### config.mk
export PLATFORM = asap7
export DESIGN_NAME = mdr_mem_reader
export DESIGN_NICKNAME = d
export VERILOG_FILES = /design/src/rtl/mdr_mem_reader_pkg.sv /design/src/rtl/mdr_mem_reader_timeout_ctr.sv /design/src/rtl/mdr_mem_reader.sv
export SDC_FILE = /design/constraint.sdc
export NUM_CORES = 1
export LEC_CHECK = 0
export ABC_AREA = 1
export BUFFER_PORTS_ARGS = -buffer_cell BUFx2_ASAP7_75t_R
export CAP_MARGIN = 10
export CORE_ASPECT_RATIO = 0.7
export CORE_MARGIN = 1.2
export CORE_UTILIZATION = 50
export CORNER = BC
export DETAILED_ROUTE_END_ITERATION = 10
export PLACE_DENSITY = 0.81
export RECOVER_POWER = 25
export SYNTH_ARGS = -nofsm -noshare
export SYNTH_HDL_FRONTEND = slang
export SYNTH_SLANG_ARGS = --single-unit
export TNS_END_PERCENT = 20
### constraint.sdc
# times in ps, capacitances in fF
create_clock -name clk -period 356 [get_ports clk]
set_clock_uncertainty 5 [all_clocks]
set_input_delay 17.8 -clock clk [delete_from_list [all_inputs] [get_ports clk]]
set_output_delay 17.8 -clock clk [all_outputs]
set_load 5 [all_outputs]
### src/rtl/mdr_mem_reader_pkg.sv
// Shared definitions for the MDR read path: FSM state encodings and default widths.
package mdr_mem_reader_pkg;

  localparam int unsigned RD_DATA_W = 32;
  localparam int unsigned RD_ADDR_W = 9;

  // Encoding 2'd3 is unused and is steered back to RD_IDLE by the FSM.
  typedef enum logic [1:0] {
    RD_IDLE = 2'd0,
    RD_REQ  = 2'd1,
    RD_DONE = 2'd2
  } rd_state_e;

endpackage

### src/rtl/mdr_mem_reader_timeout_ctr.sv
// 8-bit saturating wait-cycle counter; flags expiry when the count reaches TIMEOUT-1.
module rd_timeout_ctr #(
  parameter int unsigned TIMEOUT = 15
) (
  input  logic clk,
  input  logic clr,
  input  logic sclr,
  input  logic en,
  output logic expired
);

  logic [7:0] count;

  always_ff @(posedge clk or negedge clr) begin
    if (!clr) begin
      count <= '0;
    end else if (sclr) begin
      count <= '0;
    end else if (en && (count != 8'hFF)) begin
      count <= count + 8'd1;
    end
  end

  assign expired = (count == 8'(TIMEOUT - 1));

endmodule

### src/rtl/mdr_mem_reader.sv
// Memory read sequencer: latches MAR, runs a req/ack read with timeout and captures
// the returned word into the MDR; the MDR can also be loaded directly from the bus.
module mdr_mem_reader
  import mdr_mem_reader_pkg::*;
#(
  parameter int unsigned DATA_W  = RD_DATA_W,
  parameter int unsigned ADDR_W  = RD_ADDR_W,
  parameter int unsigned TIMEOUT = 15
) (
  input  logic              clk,
  input  logic              clr,
  input  logic              start,
  input  logic [ADDR_W-1:0] addr,
  input  logic [DATA_W-1:0] bus_in,
  input  logic              mdr_in,
  output logic              mem_req,
  output logic [ADDR_W-1:0] mem_addr,
  input  logic              mem_ack,
  input  logic [DATA_W-1:0] mem_data,
  output logic [DATA_W-1:0] mdr_q,
  output logic              busy,
  output logic              done,
  output logic              err
);

  rd_state_e state_q, state_d;
  logic      req_d, busy_d, done_d;
  logic      start_ok, in_req, expired;

  assign start_ok = (state_q == RD_IDLE) && start;
  assign in_req   = (state_q == RD_REQ);

  rd_timeout_ctr #(.TIMEOUT(TIMEOUT)) u_ctr (
    .clk     (clk),
    .clr     (clr),
    .sclr    (start_ok),
    .en      (in_req && !mem_ack),
    .expired (expired)
  );

  always_ff @(posedge clk or negedge clr) begin
    if (!clr) begin
      state_q <= RD_IDLE;
      mem_req <= 1'b0;
      busy    <= 1'b0;
      done    <= 1'b0;
    end else begin
      state_q <= state_d;
      mem_req <= req_d;
      busy    <= busy_d;
      done    <= done_d;
    end
  end

  always_comb begin
    state_d = state_q;
    case (state_q)
      RD_IDLE: if (start) state_d = RD_REQ;
      RD_REQ: begin
        if (mem_ack)      state_d = RD_DONE;
        else if (expired) state_d = RD_IDLE;
      end
      RD_DONE: state_d = RD_IDLE;
      default: state_d = RD_IDLE;
    endcase
  end

  // Outputs are decoded from the next state so they can be registered with it.
  always_comb begin
    req_d  = (state_d == RD_REQ);
    busy_d = (state_d != RD_IDLE);
    done_d = (state_d == RD_DONE);
  end

  always_ff @(posedge clk or negedge clr) begin
    if (!clr) begin
      mdr_q    <= '0;
      mem_addr <= '0;
      err      <= 1'b0;
    end else begin
      if (start_ok) begin
        mem_addr <= addr;
        err      <= 1'b0;
      end else if ((state_q == RD_IDLE) && mdr_in) begin
        mdr_q <= bus_in;
      end
      if (in_req && mem_ack) begin
        mdr_q <= mem_data;
      end else if (in_req && expired) begin
        err <= 1'b1;
      end
    end
  end

endmodule

==> results.sh, run 1 <==
export IMPL_outcome="completed"
export IMPL_cts_tree="built"
export IMPL_final_nets=620
export IMPL_path_class="register to register"
export IMPL_synth_cell_types=23
export IMPL_initialDrtViolationCount=133
export IMPL_coreArea_um2=83.3
export IMPL_dpl_cell_area_um2=54.3
export IMPL_overflow=0
export IMPL_grt_first_pass_wirelength_um=1550
export IMPL_hold_path_class="input port to register"
export IMPL_power_leakage_nw=28.1
export IMPL_n_antenna_cell=0
export IMPL_power_switching_mw=0.503
export IMPL_p_int_mw=0.665
export IMPL_hold_viol=0
export IMPL_drv_slew=0
export IMPL_syn_instance_count=325
export IMPL_viasPerCell=5.99
export IMPL_drive_gt1_share_pct=41.3
export IMPL_grt_util_m2_pct=18.1
export IMPL_hold_worst_slack_ps=3.08
export IMPL_peakVddDrop_mv=8.09
export IMPL_finish_utilization_pct=70.6
export IMPL_end_kind="register"
export IMPL_tightest_slew_ps=178
export IMPL_p_total_mw=1.17
export IMPL_clk_pin_slew_ps=23
export IMPL_htree_levels=2
export IMPL_pin_count=123
export IMPL_drt_pass1_iter_count=3
export IMPL_synth_area_um2=42.9
export IMPL_synth_largest_area_cell="DFFASRHQNx1"
export IMPL_drc_errors=0
export IMPL_io_buffers=122
export IMPL_postCtsSetupRepairBufs=0
export IMPL_top_usage_layer="M2"
export IMPL_finalSetupTns_ps=0
export IMPL_die_x_um=13.5
export IMPL_grt_max_degree=54
export IMPL_cp_start_kind="register"
export IMPL_clk_path_buf_depth=2
export IMPL_wirelength_um=980
export IMPL_ys_ff_latch=53
export IMPL_die_area_um2=137
export IMPL_p_per_area_mw_per_mm2=19900
export IMPL_fmax_mhz=3400
export IMPL_yosys_area_top_type_share_pct=46.9
export IMPL_cp_arrival_ps=321
export IMPL_grt_pass1_vias=3535
export IMPL_die_h_um=10.1
export IMPL_final_area_um2=58.8
export IMPL_path_max_fanout=34
export IMPL_cts_sinks=53
export IMPL_ant_nets=0
export IMPL_finalCriticalPeriod_ps=294
export IMPL_grt_usage_pct=8.76
export IMPL_place_congestion=0.562
export IMPL_fin_cells=598
export IMPL_dpl_hpwl_um=718
export IMPL_grtUsagem4_pct=3.33
export IMPL_cap_violations=0
export IMPL_ys_warn_count=1
export IMPL_pre_cts_slack_ps=83.3
export IMPL_vias=3580
export IMPL_synth_area_leaders="DFFASRHQNx1 47%, AO21x1 9.2%, NAND2x1 7.8%"
export IMPL_grt_m3_usage_pct=17.8
export IMPL_rsz0062_at_grt="no"
export IMPL_layout_common_cells="174 x BUFx2, 56 x INVx1, 53 x DFFASRHQNx1, 53 x TIEHIx1, 45 x AO21x1"
export IMPL_ctsRootBufferMaster="BUFx4"
export IMPL_dp_cells=540
export IMPL_clock_power_share_pct=10.0
export IMPL_swShare_pct=43.0
export IMPL_seqPwrFrac_pct=35.9
export IMPL_setup_violations_final=0
export IMPL_pwr_share_comb_pct=54.0
export IMPL_slew_headroom_pct=44.5
export IMPL_start_util_pct=51.5
export IMPL_final_common_cell="BUFx2"
export IMPL_setup_ws_ps=62.1
export IMPL_syn_area_per_cell_um2=0.132
export IMPL_wire_per_inst_um=1.64
export IMPL_required_ps=383
export IMPL_clk_latency_ps=43
export IMPL_rows=28
export IMPL_fin_crit_sh_pct=82.5
export IMPL_cts_buffers=5
export IMPL_ys_seq_area_share_pct=46.9
export IMPL_area_delta_synth_final_pct=37.1
[final timing paths]
path | startpoint | endpoint | slack, ps | depth (start not counted)
min in group asynchronous | clr | mdr_q[0] | 11 | 2
worst max-delay path | done | mdr_q[25] | 62 | 8
worst min register to register | err | err | 41 | 2
worst min-delay path | addr[0] | mem_addr[0] | 3 | 4
worst max register to register | done | mdr_q[25] | 62 | 8
max in group asynchronous | clr | mdr_q[7] | 299 | 2
[power groups by stage]
stage          Sequential (mW)  Combinational (mW)  Clock (mW)
3_5_place_dp             0.425               0.619           0
6_report                 0.420               0.631       0.117
3_3_place_gp             0.425               0.612           0
4_1_cts                  0.420               0.632       0.118
2_1_floorplan            0.416               0.489           0
5_1_grt                  0.425               0.657       0.124
[synth_stat cells (all sizes together)]
library cell / instances
NOR3: 3
TIEHI: 1
DFFASRHQN: 53
AOI21: 11
NOR2: 17
OAI21: 4
OR2: 1
NAND3: 1
AND4: 1
AO21: 45
AND3: 35
BUF: 19
NAND2: 39
INV: 59
OA21: 32
AO32: 1
AND2: 2
AOI211: 1
[kinds of logic after synthesis]
family | count (synthesis) | synth area share (%)
DFF | 53 | 46.9
buffers and inverters | 78 | 10.2
other | 1 | 0.102
AOI/OAI and AO/OA | 94 | 21.6
and+or+nand+nor | 99 | 21.2
[metal layers]
metal	routed length (um)	vias to the layer above
M1	-	1413
M2	326	1846
M3	459	245
M4	115	76
M5	80	0
M6	0	0
M7	0	-
[state kept, by name, summed over array words and instances, names as in the netlist]
register / flops
busy: 1
done: 1
err: 1
mdr_q: 32
mem_addr: 9
state_q: 1
u_ctr.count: 8
[timing repair]
item                                   4_1_cts  5_1_grt
resized for setup                            0        0
hold buffers                                50        1
endpoints found under the hold margin       41        5
[area by class of cell]
class / count / area [um2]
sequential: 53 / 20.1
inverter: 59 / 2.67
multi-input combinational: 193 / 18.3
timing repair buffer: 177 / 13.0
tie: 53 / 2.32
clock buffer: 7 / 0.758
tap: 56 / 1.63
fill: 467 / 24.5
[critical path, cell delays in order, from the launching register on]
cell	delay, ps
DFFASRHQNx1	53
INVx3	11
NOR2x2	35
NAND2x2	18
BUFx3	32
INVx3	12
AOI21x1	14
BUFx3	41
OA21x2	26
No activity file was read; power rests on OpenSTA's default activity.
==> inputs of run 2 (changes only) <==
- ABC_AREA: 1 -> 0
- CORE_UTILIZATION: 50 -> 47
- PLACE_DENSITY: 0.81 -> 0.79
- clock period: 356 -> 265 ps (I/O delays scaled with it)
==> results.sh, run 2 <==
export IMPL_overflow=0
export IMPL_viasPerCell=6.40
export IMPL_cap_violations=0
export IMPL_drive_gt1_share_pct=54.1
export IMPL_ys_async_sr_fraction_pct=100
export IMPL_pin_count=123
export IMPL_die_area_um2=148
export IMPL_fin_crit_sh_pct=85.2
export IMPL_io_buffers=122
export IMPL_clock_power_share_pct=10.0
export IMPL_cp_arrival_ps=252
export IMPL_wl_m4_um=162
export IMPL_reg_largest_list="mdr_q (32), mem_addr (9), u_ctr.count (8)"
export IMPL_area_delta_synth_final_pct=51.5
export IMPL_yosysMostFrequentCell="AOI21x1"
export IMPL_swShare_pct=42.6
export IMPL_end_kind="register"
export IMPL_path_max_fanout=16
export IMPL_cts_tree="built"
export IMPL_syn_instance_count=322
export IMPL_tightest_slew_ps=197
export IMPL_required_ps=291
export IMPL_hold_path_class="input port to async pin"
export IMPL_htree_levels=2
export IMPL_syn_area_per_cell_um2=0.139
export IMPL_path_class="register to register"
export IMPL_place_congestion=0.541
export IMPL_yosys_area_top_type_share_pct=44.9
export IMPL_drv_slew=0
export IMPL_pwr_share_comb_pct=58.7
export IMPL_fmax_mhz=4430
export IMPL_power_switching_mw=0.741
export IMPL_clk_pin_slew_ps=22
export IMPL_ys_warn_count=1
export IMPL_synth_area_um2=44.7
export IMPL_finalCriticalPeriod_ps=226
export IMPL_ys_ff_latch=53
export IMPL_rows=29
export IMPL_finalSetupTns_ps=0
export IMPL_clk_path_buf_depth=2
export IMPL_peakVddDrop_mv=6.81
export IMPL_start_util_pct=49.2
export IMPL_cts_buffers=5
export IMPL_largest_register="mdr_q"
export IMPL_layout_common_cells="269 x BUFx2, 65 x AOI21x1, 53 x DFFASRHQNx1, 53 x TIEHIx1, 48 x INVx1"
export IMPL_drt_m2_wl_um=414
export IMPL_synth_top_flop_cell="DFFASRHQNx1"
export IMPL_wl_m3_um=614
export IMPL_wirelength_um=1260
export IMPL_coreArea_um2=90.9
export IMPL_p_int_mw=0.997
export IMPL_grt_pass1_vias=4051
export IMPL_final_common_cell="BUFx2"
export IMPL_drt_pass1_iter_count=3
export IMPL_synth_area_leaders="DFFASRHQNx1 45%, AOI21x1 17%, AND4x1 7.3%"
export IMPL_grt_max_degree=54
export IMPL_setup_ws_ps=39.3
export IMPL_grt_first_pass_wirelength_um=1940
export IMPL_cp_start_kind="register"
export IMPL_pre_cts_slack_ps=60.0
export IMPL_ant_nets=0
export IMPL_drc_errors=0
export IMPL_cts_sinks=53
export IMPL_initialDrtViolationCount=111
export IMPL_die_x_um=14.1
export IMPL_power_leakage_nw=33.4
export IMPL_p_per_area_mw_per_mm2=25700
export IMPL_rsz0062_at_grt="no"
export IMPL_seqPwrFrac_pct=31.3
export IMPL_n_fill_cell=454
export IMPL_n_antenna_cell=0
export IMPL_outcome="completed"
export IMPL_hold_viol=0
export IMPL_final_nets=709
export IMPL_setup_violations_final=0
export IMPL_wire_per_inst_um=1.82
export IMPL_synth_largest_area_cell="DFFASRHQNx1"
export IMPL_ys_top_cells_by_count="65 x AOI21x1, 53 x DFFASRHQNx1, 48 x INVx1, 32 x AND4x1, 32 x OA21x2"
export IMPL_vias=4416
export IMPL_dpl_hpwl_um=834
export IMPL_ctsRootBufferMaster="BUFx4"
export IMPL_clk_latency_ps=44
export IMPL_largest_reg_flops=32
export IMPL_die_h_um=10.6
export IMPL_grt_usage_pct=9.93
export IMPL_ys_seq_area_share_pct=44.9
export IMPL_slew_headroom_pct=38.5
export IMPL_synth_cell_types=30
==> run 2: area by class of cell <==
class                      instances  area, um2  share of cell area [%]
clock buffer                       6      0.744                    1.10
clock inverter                     2      0.146                   0.215
inverter                          50       2.22                    3.27
multi-input combinational        190       20.1                    29.6
sequential                        53       20.1                    29.7
tap                               58       1.69                    2.50
tie                               53       2.32                    3.42
timing repair buffer             278       20.5                    30.2
==> run 2: stage by stage <==
| stage | hold slack (ps) | instance area, um2 | instances | total power [mW] | util [%] |
|---|---|---|---|---|---|
| 3_3_place_gp | 24.6 | 56.1 | 535 | 1.40 | 61.7 |
| 2_1_floorplan | -8.65 | 47.0 | 374 | 1.20 | - |
| 5_1_grt | 3.26 | 67.7 | 690 | 1.80 | 74.5 |
| 4_1_cts | -22.3 | 65.2 | 655 | 1.71 | 71.7 |
| 6_report | 0.361 | 67.7 | 690 | 1.74 | 74.5 |
| 3_5_place_dp | 24.9 | 56.1 | 535 | 1.41 | 61.7 |
==> run 2: cell families (layout without fill, tap and decap cells) <==
| logic type | after synthesis | in the layout | synth area share (%) |
|---|---|---|---|
| DFF | 53 | 53 | 44.9 |
| other | 1 | 53 | 0.0978 |
| buffers and inverters | 78 | 336 | 10.1 |
| AOI/OAI and AO/OA | 118 | 118 | 29.0 |
| and+or+nand+nor | 72 | 72 | 15.9 |
==> run 2: final timing paths <==
check / end / from / slack [ps] / cells after the start
min: mdr_q[28] / clr / 0.4 / 2
min in group clk: u_ctr.count[7] / start / 5 / 3
max: mdr_q[19] / state_q[0] / 39 / 6
min reg2reg: u_ctr.count[7] / u_ctr.count[7] / 39 / 1
max in group asynchronous: mdr_q[17] / clr / 205 / 2
max reg2reg: mdr_q[19] / state_q[0] / 39 / 6
==> run 2: power by group through the flow <==
| stage | registers, mW | clock network, mW | logic, mW |
|---|---|---|---|
| final | 0.544 | 0.173 | 1.02 |
| after global routing | 0.552 | 0.182 | 1.06 |
| after floorplan | 0.536 | 0 | 0.667 |
| after detailed placement | 0.552 | 0 | 0.857 |
| after CTS | 0.543 | 0.173 | 0.991 |
| after global placement | 0.550 | 0 | 0.848 |
==> run 2: worst max-delay path, cell delays in order (launching register included) <==
cell	delay, ps
DFFASRHQNx1	60
INVx2	22
AOI22x1	20
NOR2x1	39
BUFx6f	32
AOI21x1	11
BUFx2	14
==> run 2: what timing repair did <==
item / 4_1_cts / 5_1_grt
hold endpoints to repair: 45 / 23
resized for setup: 0 / 0
setup buffers: 0 / 0
hold buffers: 112 / 35
==> run 2: per-layer routing <==
| metal | GRT usage [%] | share of wire [%] | vias to the layer above |
|---|---|---|---|
| M5 | 3.13 | 5.2 | 0 |
| M1 | - | - | 1668 |
| M2 | 22.5 | 33 | 2295 |
| M3 | 19.7 | 49 | 385 |
| M7 | 0 | 0 | - |
| M6 | 0 | 0 | 0 |
| M4 | 3.17 | 13 | 68 |
==> inputs of run 3 (changes only) <==
- GPL_ROUTABILITY_DRIVEN: unset -> 1
- SYNTH_HIERARCHICAL: unset -> 1
- SYNTH_MINIMUM_KEEP_SIZE: unset -> 0
==> results.sh, run 3 <==
export IMPL_path_buf_inv=5
export IMPL_grt_first_pass_wirelength_um=1900
export IMPL_syn_instance_count=319
export IMPL_final_area_um2=67.7
export IMPL_final_common_cell="BUFx2"
export IMPL_dp_cells=536
export IMPL_synth_compound_area_share_pct=29.4
export IMPL_synth_largest_area_cell="DFFASRHQNx1"
export IMPL_initialDrtViolationCount=87
export IMPL_fmax_mhz=4490
export IMPL_finalSetupTns_ps=0
export IMPL_grt_pass1_vias=4003
export IMPL_top_usage_layer="M2"
export IMPL_overflow=0
export IMPL_drt_pass1_iter_count=3
export IMPL_clk_pin_slew_ps=23
export IMPL_power_leakage_nw=33.1
export IMPL_ctsRootBufferMaster="BUFx4"
export IMPL_synth_comb_area_leader="compound AO/OA/AOI/OAI gates"
export IMPL_synth_top_flop_cell="DFFASRHQNx1"
export IMPL_slew_headroom_pct=38.6
export IMPL_ys_seq_area_share_pct=44.0
export IMPL_pin_count=123
export IMPL_setup_violations_final=0
export IMPL_violations="hold timing"
export IMPL_htree_levels=2
export IMPL_clk_latency_ps=44
export IMPL_path_class="register to register"
export IMPL_die_area_um2=151
export IMPL_start_util_pct=48.2
export IMPL_grt_util_m2_pct=21.7
export IMPL_cts_resized=0
export IMPL_wirelength_um=1240
export IMPL_layout_common_cells="268 x BUFx2, 67 x AOI21x1, 53 x DFFASRHQNx1, 53 x TIEHIx1, 52 x INVx1"
export IMPL_rsz0062_at_grt="no"
export IMPL_yosysMostFrequentCell="AOI21x1"
export IMPL_drc_errors=0
export IMPL_hold_worst_slack_ps=-0.359
export IMPL_peakVddDrop_mv=7.03
export IMPL_die_h_um=10.7
export IMPL_dpl_cell_area_um2=56.2
export IMPL_fin_cells=690
export IMPL_required_ps=292
export IMPL_ys_async_sr_fraction_pct=100
export IMPL_synth_area_leaders="DFFASRHQNx1 44%, AOI21x1 17%, OA21x2 7.4%"
export IMPL_vias=4321
export IMPL_io_buffers=122
export IMPL_fin_crit_sh_pct=84.0
export IMPL_yosys_area_top_type_share_pct=44.0
export IMPL_ys_warn_count=33
export IMPL_n_fill_cell=501
export IMPL_max_stage_delay_ps=55
export IMPL_synth_simple_area_share_pct=13.2
export IMPL_ys_top_cells_by_count="67 x AOI21x1, 53 x DFFASRHQNx1, 52 x INVx1, 33 x OA21x2, 32 x AND4x1"
export IMPL_hold_path_class="input port to async pin"
export IMPL_rows=30
export IMPL_finish_utilization_pct=71.4
export IMPL_cp_arrival_ps=249
export IMPL_reg_largest_list="mdr_q (32), mem_addr (9), u_ctr/count (8)"
export IMPL_grt_m3_usage_pct=19.5
export IMPL_tightest_slew_ps=196
export IMPL_grtUsagem4_pct=3.03
export IMPL_area_delta_synth_final_pct=48.2
export IMPL_die_x_um=14.2
export IMPL_dpl_hpwl_um=832
export IMPL_wire_per_inst_um=1.79
export IMPL_p_per_area_mw_per_mm2=25700
export IMPL_place_congestion=0.566
export IMPL_outcome="finished with violations"
export IMPL_path_max_fanout=35
export IMPL_postCtsSetupRepairBufs=0
export IMPL_largest_reg_flops=32
export IMPL_syn_area_per_cell_um2=0.143
export IMPL_drive_gt1_share_pct=54.6
export IMPL_cts_tree="built"
export IMPL_drv_slew=0
export IMPL_crit_chain="INVx5, BUFx3, OR3x1, BUFx3, AOI21x1, BUFx2, AOI21x1, BUFx2"
export IMPL_hold_viol=2
export IMPL_slowest_stage="DFFASRHQNx1"
export IMPL_synth_cell_types=30
export IMPL_ant_nets=0
export IMPL_viasPerCell=6.26
export IMPL_cts_buffers=5
export IMPL_cap_violations=0
export IMPL_grt_usage_pct=9.67
export IMPL_cp_top_family="buffers and inverters"
export IMPL_n_antenna_cell=0
export IMPL_pre_cts_slack_ps=45.8
export IMPL_cts_sinks=53
export IMPL_clk_path_buf_depth=2
export IMPL_finalCriticalPeriod_ps=223
export IMPL_synth_fa_ha_area_share_pct=0
export IMPL_final_nets=707
export IMPL_grt_max_degree=54
export IMPL_end_kind="register"
export IMPL_coreArea_um2=94.9
export IMPL_largest_register="mdr_q"
export IMPL_setup_ws_ps=42.4
export IMPL_synth_xor_area_share_pct=0.351
export IMPL_synth_area_um2=45.7
export IMPL_cp_start_kind="register"
export IMPL_ys_ff_latch=53
## run 3: metal layers
| layer | part of all wire (%) | wire length, um | up-vias |
|---|---|---|---|
| M1 | - | - | 1648 |
| M2 | 35 | 428 | 2267 |
| M3 | 48 | 597 | 334 |
| M4 | 13 | 160 | 72 |
| M5 | 4.3 | 53 | 0 |
| M6 | 0 | 0 | 0 |
| M7 | 0 | 0 | - |
## run 3: area by class of cell
type                       count  area (um2)  share of cell area, %
timing repair buffer         279        20.6                   30.3
sequential                    53        20.1                   29.7
multi-input combinational    182        19.6                   29.0
inverter                      55        2.49                   3.68
tie                           53        2.32                   3.42
tap                           60        1.75                   2.58
clock buffer                   6       0.744                   1.10
clock inverter                 2       0.146                  0.215
## run 3: cell families after synthesis
kind of cell              Yosys count
xor gates and xnor gates            1
AOI/OAI and AO/OA                 120
buffers and inverters              82
and+or+nand+nor                    61
DFF                                53
other                               2
## run 3: stage by stage
stage | power [mW] | hold WS (ps)
after floorplan | 1.23 | -8.65
after global placement | 1.40 | 24.6
after detailed placement | 1.41 | 24.9
after CTS | 1.71 | -22.2
after global routing | 1.79 | 0.488
final | 1.74 | -0.359
## run 3: where the power goes
group / internal [mW] / switching [mW] / leakage (nW) / total (mW)
combinational: 0.455 / 0.566 / 26.2 / 1.02
clock: 0.0753 / 0.0983 / 0.707 / 0.174
sequential: 0.465 / 0.0779 / 6.21 / 0.543
total: 0.996 / 0.742 / 33.1 / 1.74
## run 3: worst paths after layout
check / start / end / slack (ps) / cells after the start
setup / recovery: done / mdr_q[22] / 42 / 8
hold / removal: clr / mdr_q[25] / -0.4 / 2
setup reg to reg: done / mdr_q[22] / 42 / 8
hold reg to reg: u_ctr/count[7] / u_ctr/count[6] / 41 / 1
max in group asynchronous: clr / mdr_q[7] / 208 / 2
min in group clk: mem_data[31] / mdr_q[31] / -0.02 / 5
## run 3: timing repair
action                     CTS  global route
hold endpoints to repair    44            15
setup endpoints to repair    0             0
hold buffers               112            34
